File: src/rtl/core_pkg.sv
// Shared encodings and types for the core's pipeline control logic.
package core_pkg;

  typedef logic [4:0] reg_addr_t;

  localparam logic [1:0] WB_SEL_ALU  = 2'b00;
  localparam logic [1:0] WB_SEL_LOAD = 2'b10;

  localparam logic [1:0] FWD_RF = 2'b00;
  localparam logic [1:0] FWD_W  = 2'b01;
  localparam logic [1:0] FWD_M  = 2'b10;

  // Destination info for one in-flight instruction past E.
  typedef struct packed {
    reg_addr_t  waddr;
    logic       reg_wr;
    logic [1:0] wb_sel;
  } stage_info_t;

endpackage

File: src/rtl/hazard_fwd_sel.sv
// Forward-select comparator for one execute-stage operand; M beats W, x0 never forwards.
module hazard_fwd_sel
  import core_pkg::*;
(
  input  reg_addr_t  rs_i,
  input  reg_addr_t  waddr_m_i,
  input  logic       reg_wr_m_i,
  input  reg_addr_t  waddr_w_i,
  input  logic       reg_wr_w_i,
  output logic [1:0] sel_o
);

  always_comb begin
    // NOTE: default assigned first so every path drives sel_o and no latch is inferred.
    sel_o = FWD_RF;
    if (reg_wr_m_i && (waddr_m_i != '0) && (waddr_m_i == rs_i)) begin
      sel_o = FWD_M;
    end else if (reg_wr_w_i && (waddr_w_i != '0) && (waddr_w_i == rs_i)) begin
      sel_o = FWD_W;
    end
  end

endmodule

File: src/rtl/hazard_unit.sv
// Pipeline hazard controller: M/W shadow pipeline, forwarding selects,
// load-use stall, branch flush and stall/flush event counters.
module hazard_unit
  import core_pkg::*;
#(
  parameter logic [1:0] WB_LOAD = WB_SEL_LOAD,
  parameter int         CNT_W   = 32
) (
  input  logic             clk,
  input  logic             rst,
  input  logic [4:0]       raddr1D,
  input  logic [4:0]       raddr2D,
  input  logic [4:0]       raddr1E,
  input  logic [4:0]       raddr2E,
  input  logic [4:0]       waddrE,
  input  logic             reg_wrE,
  input  logic [1:0]       wb_selE,
  input  logic             br_takenE,
  output logic [1:0]       forward_AE,
  output logic [1:0]       forward_BE,
  output logic             StallF,
  output logic             StallD,
  output logic             FlushD,
  output logic             FlushE,
  output logic [CNT_W-1:0] stall_cnt,
  output logic [CNT_W-1:0] flush_cnt
);

  stage_info_t      m_q;
  reg_addr_t        waddr_w_q;
  logic             reg_wr_w_q;
  logic             bubble_q;
  logic [CNT_W-1:0] stall_cnt_q;
  logic [CNT_W-1:0] flush_cnt_q;

  logic effe_wr;
  logic effe_load;
  logic lwstall;

  // A flushed ID/EX register still carries stale fields, so mask them here.
  assign effe_wr   = reg_wrE & ~bubble_q;
  assign effe_load = effe_wr & (wb_selE == WB_LOAD);
  assign lwstall   = effe_load & (waddrE != '0) &
                     ((waddrE == raddr1D) | (waddrE == raddr2D));

  // A taken branch squashes the stalled decode instruction, so it overrides the stall.
  assign StallF = lwstall & ~br_takenE;
  assign StallD = lwstall & ~br_takenE;
  assign FlushD = br_takenE;
  assign FlushE = lwstall | br_takenE;

  hazard_fwd_sel u_fwd_a (
    .rs_i       (raddr1E),
    .waddr_m_i  (m_q.waddr),
    .reg_wr_m_i (m_q.reg_wr),
    .waddr_w_i  (waddr_w_q),
    .reg_wr_w_i (reg_wr_w_q),
    .sel_o      (forward_AE)
  );

  hazard_fwd_sel u_fwd_b (
    .rs_i       (raddr2E),
    .waddr_m_i  (m_q.waddr),
    .reg_wr_m_i (m_q.reg_wr),
    .waddr_w_i  (waddr_w_q),
    .reg_wr_w_i (reg_wr_w_q),
    .sel_o      (forward_BE)
  );

  always_ff @(posedge clk or negedge rst) begin
    if (!rst) begin
      m_q         <= '0;
      waddr_w_q   <= '0;
      reg_wr_w_q  <= 1'b0;
      bubble_q    <= 1'b1;
      stall_cnt_q <= '0;
      flush_cnt_q <= '0;
    end else begin
      // NOTE: non-blocking so W captures the old M value in the same edge M updates.
      m_q         <= '{waddr: waddrE, reg_wr: effe_wr, wb_sel: wb_selE};
      waddr_w_q   <= m_q.waddr;
      reg_wr_w_q  <= m_q.reg_wr;
      bubble_q    <= FlushE;
      if (StallF)    stall_cnt_q <= stall_cnt_q + 1'b1;
      if (br_takenE) flush_cnt_q <= flush_cnt_q + 1'b1;
    end
  end

  assign stall_cnt = stall_cnt_q;
  assign flush_cnt = flush_cnt_q;

  // wb_sel in M is kept for visibility of the load in flight; nothing consumes it yet.
  logic unused_wb_sel_m;
  assign unused_wb_sel_m = ^m_q.wb_sel;

endmodule

File: config.mk
export PLATFORM = ihp-sg13g2
export DESIGN_NAME = hazard_unit
export DESIGN_NICKNAME = d
export VERILOG_FILES = /design/src/rtl/core_pkg.sv /design/src/rtl/hazard_fwd_sel.sv /design/src/rtl/hazard_unit.sv
export SDC_FILE = /design/constraint.sdc
export NUM_CORES = 1
export LEC_CHECK = 0
export ABC_AREA = 1
export BUFFER_PORTS_ARGS = -buffer_cell sg13g2_buf_2
export CORE_MARGIN = 24
export CORE_UTILIZATION = 50
export CTS_CLUSTER_DIAMETER = 50
export CTS_CLUSTER_SIZE = 4
export DETAILED_ROUTE_END_ITERATION = 8
export PLACE_DENSITY = 0.77
export SYNTH_ARGS = -nofsm -noshare
export SYNTH_HDL_FRONTEND = slang
export SYNTH_HIERARCHICAL = 1
export SYNTH_SLANG_ARGS = --single-unit
File: constraint.sdc
create_clock -name clk -period 3.2 [get_ports clk]
set_clock_uncertainty 0.15 [all_clocks]
set_input_delay 0.64 -clock clk [delete_from_list [all_inputs] [get_ports clk]]
set_output_delay 0.64 -clock clk [all_outputs]
set_load 0.05 [all_outputs]
==> flow_summary_export.csv, run 1 <==
group,metric,value,unit
outcome,status,"finished, violations left",
outcome,violations,"max-fanout violations",
synthesis,syn_avg_cell_area,17.39,sq um
clock_tree,cts.repair.resized,0,
critical_path,crit_required,3250,ps
finish,drive_gt1_frac,0.2713,
sta,setup_tns,0,ps
finish,syn2layout_area_growth,21.23,%
synthesis,syn_nets,414,
clock_tree,cts_num_sinks,77,
route,post-route-drc-count,0,
global_route,antenna_found_initial,0,
clock_tree,clk_latency,330,ps
die,tap_cells,0,
global_route,overflow,0,
route,metal4_length,108,microns
clock_tree,cts_tree,"done",
finish,post-route-util,0.6392,
critical_path,arrival,2400,ps
clock_tree,cts.path.max_buffers,2,
critical_path,cp_slowest_cell,"nor3_2",
global_route,track_usage,0.06737,
route,via_count,2793,
critical_path,cpMostUsedCell,"nor2b_2",
die,dieHeight,163.4,microns
route,wl_metal2,7313,microns
synthesis,synth_top_area_share,0.5665,
clock_tree,clk_pin_slew,30,ps
clock_tree,cts_setup_buffers,0,
die,die_x,163.4,microns
sta,rsz0062_at_grt,"no",
synthesis,synth_ff_type,"dfrbpq_1",
die,dieArea,0.02670,sq mm
route,routed_via_density,5.413,
sta,worst_slew_pin_slew,403.6,ps
die,rows,29,
synthesis,yosysSeqAreaShare,0.5665,
global_route,grt_pass1_wl,19930,microns
sta,setup_viol,0,
route,wire_per_inst,25.03,microns
synthesis,synth_top_cell_by_area,"dfrbpq_1",
critical_path,path_class,"in -> reg",
sta,relSlewSlack,0.8390,
synthesis,synthTopCellsByArea,"dfrbpq_1 57%, xnor2_1 8.9%, nand2_1 5.1%",
clock_tree,postCtsHoldBufs,0,
critical_path,crit_path_cell_trace,"buf_2 > nand3_1 > nor2b_2 > nand2_2 > nor2b_2 > nand3_1 > nor2b_2 > nand2_2 > nor2b_2 > nand3_1 > nor3_2 > inv_1 > nor3_1 > inv_1 > a22oi_1",
job,drv_cap,0,
placement,gp_congestion,0.5635,
route,drtPass1Iterations,4,
route,ant_nets,0,
clock_tree,root_buffer,"buf_4",
die,core_area,0.01263,sq mm
sta,drv_fanout,1,
clock_tree,ctsHtreeMaxLevel,4,
global_route,grt_pass1_vias,2951,
clock_tree,numCtsBuffers,17,
die,ioPinCount,103,
placement,dpl.hpwl,10590,microns
synthesis,syn_inst,383,
synthesis,synthTopCellsByCount,"77 x dfrbpq_1, 49 x inv_1, 47 x nand2_1",
route,drtIter0Drc,134,
critical_path,crit_path_end_kind,"flop",
power_and_ir_drop,p_leak,331.1,nW
finish,layout.nets,546,
sta,finalHoldViolCount,0,
min_path,worstHoldPathType,"reg -> reg",
placement,io_buffers,102,
route,wirelength,12920,microns
sta,min_period,2353,ps
sta,slew_viol_final,0,
synthesis,synth-seq-cells,77,
finish,n_antenna_cell,0,
synthesis,ys_warn_count,5,
finish,fin_cells,516,
power_and_ir_drop,vdd_ir_drop_max,4.332,mV
sta,timing.fmax,425.0,MHz
route,metal3_wirelength,5487,microns
global_route,grt_max_degree,17,
synthesis,netlist_area,0.006659,sq mm
power_and_ir_drop,power.density,275.1,mW/mm^2
placement,placedCellCount,496,
critical_path,cp_slowest_stage_delay,190,ps
critical_path,crit_path_max_fanout,6,
critical_path,worstSetupStartpointType,"input port",
sta,timing.final.crit_share,0.7353,
die,start_util,0.5273,
synthesis,yosysMostFrequentCell,"dfrbpq_1",
synthesis,ys_types,24,
-- cell usage in the layout, fill, tap and decap left out --
cell type	synthesis	layout
buf_2	1	103
dfrbpq_1	77	77
inv_1	49	52
nand2_1	47	47
xnor2_1	41	41
nor2_1	34	34
xor2_1	23	23
nand3_1	17	17
buf_8	0	16
a21oi_1	15	15
buf_1	3	14
nor3_1	12	12
nor2b_1	11	11
nand4_1	11	11
o21ai_1	7	7
nor2b_2	6	6
nor2_2	5	5
and2_1	4	4
nand2_2	4	4
nand2b_1	4	4
nor3_2	3	3
a22oi_1	3	3
nand3b_1	2	2
nor4_1	2	2
inv_2	2	2
buf_4	0	1
-- state kept, by name, summed over array words and instances (netlist names) --
name and count:
flush_cnt 32, stall_cnt 32, m_q 6, waddr_w_q 5, bubble_q 1, reg_wr_w_q 1
-- where the power goes --
part | switching (mW) | internal (mW)
registers | 0.0382 | 1.34
logic | 0.136 | 0.0801
clock network | 0.245 | 0.379
-- worst max-delay path, delay by kind of cell --
kind                   cells  cell delay, ps
AND/OR/NAND/NOR           11            1410
buffers and inverters      3             290
AO/OA/AOI/OAI              1              70
-- per-stage QoR --
| step | instance area [sq um] | hold slack (ps) | power (mW) | setup slack (ps) |
|---|---|---|---|---|
| 3_5_place_dp | 7664 | 61.52 | 1.613 | 544.9 |
| 3_3_place_gp | 7664 | 63.26 | 1.608 | 641.0 |
| 5_1_grt | 8072 | 83.85 | 2.301 | 647.4 |
| 2_1_floorplan | 6659 | 52.46 | 1.526 | 802.0 |
| 6_report | 8072 | 69.67 | 2.221 | 847.1 |
| 4_1_cts | 8072 | 71.07 | 2.241 | 884.1 |
-- kinds of logic after synthesis --
family / Yosys count / share of synthesized area
AND/OR/NAND/NOR: 162 / 0.2123
flip-flops: 77 / 0.5665
XOR/XNOR: 64 / 0.1395
buffers and inverters: 55 / 0.04687
AO/OA/AOI/OAI: 25 / 0.03486
-- cell type report --
cell class,instances,area (sq um)
clock buffers,17,391.9
inverters,51,281.2
repair buffers,117,1036
fillers,654,4556
flip-flops and latches,77,3772
clock inverters,3,16.33
multi-input cells,251,2575
-- worst paths after layout --
kind | startpoint | end | slack (ps) | depth (start not counted)
max in group asynchronous | rst | waddr_w_q[3]$_DFF_PN0_ | 1730 | 4
max | br_takenE | flush_cnt[23]$_DFFE_PN0P_ | 850 | 15
min in group asynchronous | rst | stall_cnt[0]$_DFFE_PN0P_ | 420 | 1
max reg2reg | stall_cnt[1]$_DFFE_PN0P_ | stall_cnt[26]$_DFFE_PN0P_ | 990 | 12
min | m_q[6]$_DFF_PN0_ | waddr_w_q[3]$_DFF_PN0_ | 70 | 0
min reg2reg | m_q[6]$_DFF_PN0_ | waddr_w_q[3]$_DFF_PN0_ | 70 | 0
-- per-layer routing --
layer / up-vias / global-route usage / part of all wire
Metal1: 1543 / - / -
Metal2: 1217 / 0.1749 / 0.57
Metal3: 31 / 0.1025 / 0.42
Metal4: 2 / 0 / 0.0084
Metal5: - / 0 / 0.00054
Power figures use the tool's default switching activity.
==> run 2: changes to the inputs <==
--- a/config.mk
+++ b/config.mk
@@ -8,7 +8,7 @@
 export ABC_AREA = 1
 export BUFFER_PORTS_ARGS = -buffer_cell sg13g2_buf_2
 export CORE_MARGIN = 24
-export CORE_UTILIZATION = 50
+export CORE_UTILIZATION = 48
 export CTS_CLUSTER_DIAMETER = 50
 export CTS_CLUSTER_SIZE = 4
 export DETAILED_ROUTE_END_ITERATION = 8
==> constraint.sdc (replaced) <==
create_clock -name clk -period 2.12 [get_ports clk]
set_clock_uncertainty 0.15 [all_clocks]
set_input_delay 0.424 -clock clk [delete_from_list [all_inputs] [get_ports clk]]
set_output_delay 0.424 -clock clk [all_outputs]
set_load 0.05 [all_outputs]
==> run 2 against run 1 <==
Compared with the run above: the flow still finishes with violations (max-fanout violations); non-clock buffer count increased by 19; power increased by 51%; final cell count increased by 3.7%; global-route usage decreased by 0.34 points; core utilization decreased by 2.0 points; hold slack got worse by 2.1 ps; first-iteration DRC count decreased by 25%; die area increased by 2.9%; largest cell class unchanged; largest power group unchanged; highest routed layer is now Metal4.
==> flow_summary_export.csv, run 2 (same netlist as run 1, synthesis figures left out) <==
group,metric,value,unit
min_path,worstHoldPathType,"in -> reg",
critical_path,worstSetupStartpointType,"flop",
critical_path,r2r_start,"stall_cnt[2]$_DFFE_PN0P_",
critical_path,crit_path_max_fanout,3,
sta,relSlewSlack,0.8778,
die,ioPinCount,103,
sta,worst_slew_pin_slew,306.4,ps
route,drtPass1Iterations,4,
die,dieHeight,165.8,microns
route,metal4_length,120,microns
die,die_x,165.8,microns
outcome,status,"finished, violations left",
power_and_ir_drop,vdd_ir_drop_max,5.014,mV
clock_tree,clk_latency,330,ps
route,routed_via_density,5.327,
route,wl_metal2,7290,microns
sta,hold_ws,67.53,ps
finish,n_antenna_cell,0,
finish,final_common_cell,"buf_2",
sta,drv_fanout,1,
global_route,grt_max_degree,17,
sta,min_period,1928,ps
finish,syn2layout_area_growth,24.01,%
route,wirelength,12990,microns
sta,setup_viol,0,
die,start_util,0.4993,
critical_path,cp_slowest_cell,"dfrbpq_1",
clock_tree,clk_pin_slew,30,ps
clock_tree,cts_num_sinks,77,
route,post-route-drc-count,0,
route,metal3_wirelength,5577,microns
critical_path,path_buf_inv,2,
clock_tree,ctsHtreeMaxLevel,4,
clock_tree,numCtsBuffers,17,
clock_tree,cts.path.max_buffers,2,
global_route,track_usage,0.06393,
global_route,grt_pass1_vias,3022,
power_and_ir_drop,power.density,406.9,mW/mm^2
placement,io_buffers,102,
critical_path,crit_required,2180,ps
critical_path,crit_path_end_kind,"flop",
die,tap_cells,0,
placement,gp_congestion,0.5076,
power_and_ir_drop,p_leak,367.2,nW
critical_path,crit_path_start,"stall_cnt[2]$_DFFE_PN0P_",
global_route,grt_pass1_wl,20150,microns
critical_path,crit_family,"simple AND/OR/NAND/NOR gates",
critical_path,arrival,1980,ps
critical_path,crit_path_cell_trace,"nand2_1 > nor2_1 > nand3_1 > nor3_2 > nand3_1 > nor3_2 > nand4_1 > buf_2 > nor4_2 > inv_1 > nor2_1 > xor2_1",
min_path,hp-start,"waddrE[0]",
clock_tree,root_buffer,"buf_4",
global_route,antenna_found_initial,0,
job,drv_cap,0,
critical_path,path_class,"reg -> reg",
sta,finalHoldViolCount,0,
clock_tree,postCtsHoldBufs,0,
finish,layout.nets,565,
critical_path,cp_slowest_stage_delay,210,ps
placement,dpl.hpwl,10750,microns
route,via_count,2850,
die,core_area,0.01334,sq mm
route,ant_nets,0,
finish,drive_gt1_frac,0.2804,
sta,timing.fmax,518.7,MHz
sta,rsz0062_at_grt,"yes",
sta,slew_viol_final,0,
power_and_ir_drop,fin_total_pwr,3.360,mW
global_route,overflow,0,
die,rows,30,
finish,num-fill-cells,684,
clock_tree,cts_tree,"done",
route,drtIter0Drc,101,
die,dieArea,0.02748,sq mm
finish,final_cell_mix,"105 x buf_2, 75 x dfrbpq_1, 52 x inv_1, 46 x nand2_1, 41 x xnor2_1",
route,wire_per_inst,24.28,microns
sta,timing.final.crit_share,0.9094,
outcome,violations,"max-fanout violations",
-- run 2: changes by cell type in the layout (fill, tap and decap cells not counted), moves of 2 or more --
cell      before  now
buf_1         14   31
buf_2        103  105
dfrbpq_1      77   75
dfrbpq_2       0    2
nor3_1        12    9
nor3_2         3    6
-- run 2: timing repair --
action	in CTS	in global routing
endpoints found under the hold margin	0	0
setup buffers	0	6
setup endpoints to repair	0	14
gates resized for setup	0	10
-- run 2: final timing paths --
kind | cells past startpoint | slack, ps | to
worst max-delay path | 12 | 190 | stall_cnt[26]$_DFFE_PN0P_
worst min-delay path | 1 | 70 | m_q[3]$_DFF_PN0_
worst max register to register | 12 | 190 | stall_cnt[26]$_DFFE_PN0P_
worst min register to register | 0 | 80 | waddr_w_q[3]$_DFF_PN0_
max in group asynchronous | 3 | 1150 | stall_cnt[10]$_DFFE_PN0P_
min in group asynchronous | 1 | 170 | flush_cnt[14]$_DFFE_PN0P_
-- run 2: cell type report --
class	count	area, sq um	share of cell area
multi-input combinational	251	2615	0.3166
timing repair buffer	136	1178	0.1426
clock inverter	3	16.33	0.001978
clock buffer	17	391.9	0.04746
inverter	51	281.2	0.03406
sequential	77	3776	0.4573
-- run 2: metrics by stage --
step / cells / instance area [sq um] / setup TNS [ps] / utilization / worst slack, ps
6_report: 535 / 8257 / 0 / 0.6192 / 192.0
2_1_floorplan: 383 / 6659 / -60.28 / - / -32.88
5_1_grt: 535 / 8257 / -41.74 / 0.6192 / -37.21
4_1_cts: 529 / 8165 / 0 / 0.6122 / 60.39
3_5_place_dp: 509 / 7757 / -4.363 / 0.5816 / -4.363
3_3_place_gp: 509 / 7757 / 0 / 0.5816 / 38.30
-- run 2: power by group --
group | switching [mW] | internal (mW)
Clock | 0.367 | 0.572
Sequential | 0.0637 | 2.03
Combinational | 0.206 | 0.123
Total | 0.637 | 2.72
-- run 2: layer usage --
| metal | part of all wire | vias to the layer above | track usage |
|---|---|---|---|
| Metal4 | 0.0092 | 0 | 0 |
| Metal1 | - | 1579 | - |
| Metal2 | 0.56 | 1249 | 0.1628 |
| Metal3 | 0.43 | 22 | 0.09971 |
| Metal5 | 0 | - | 0 |
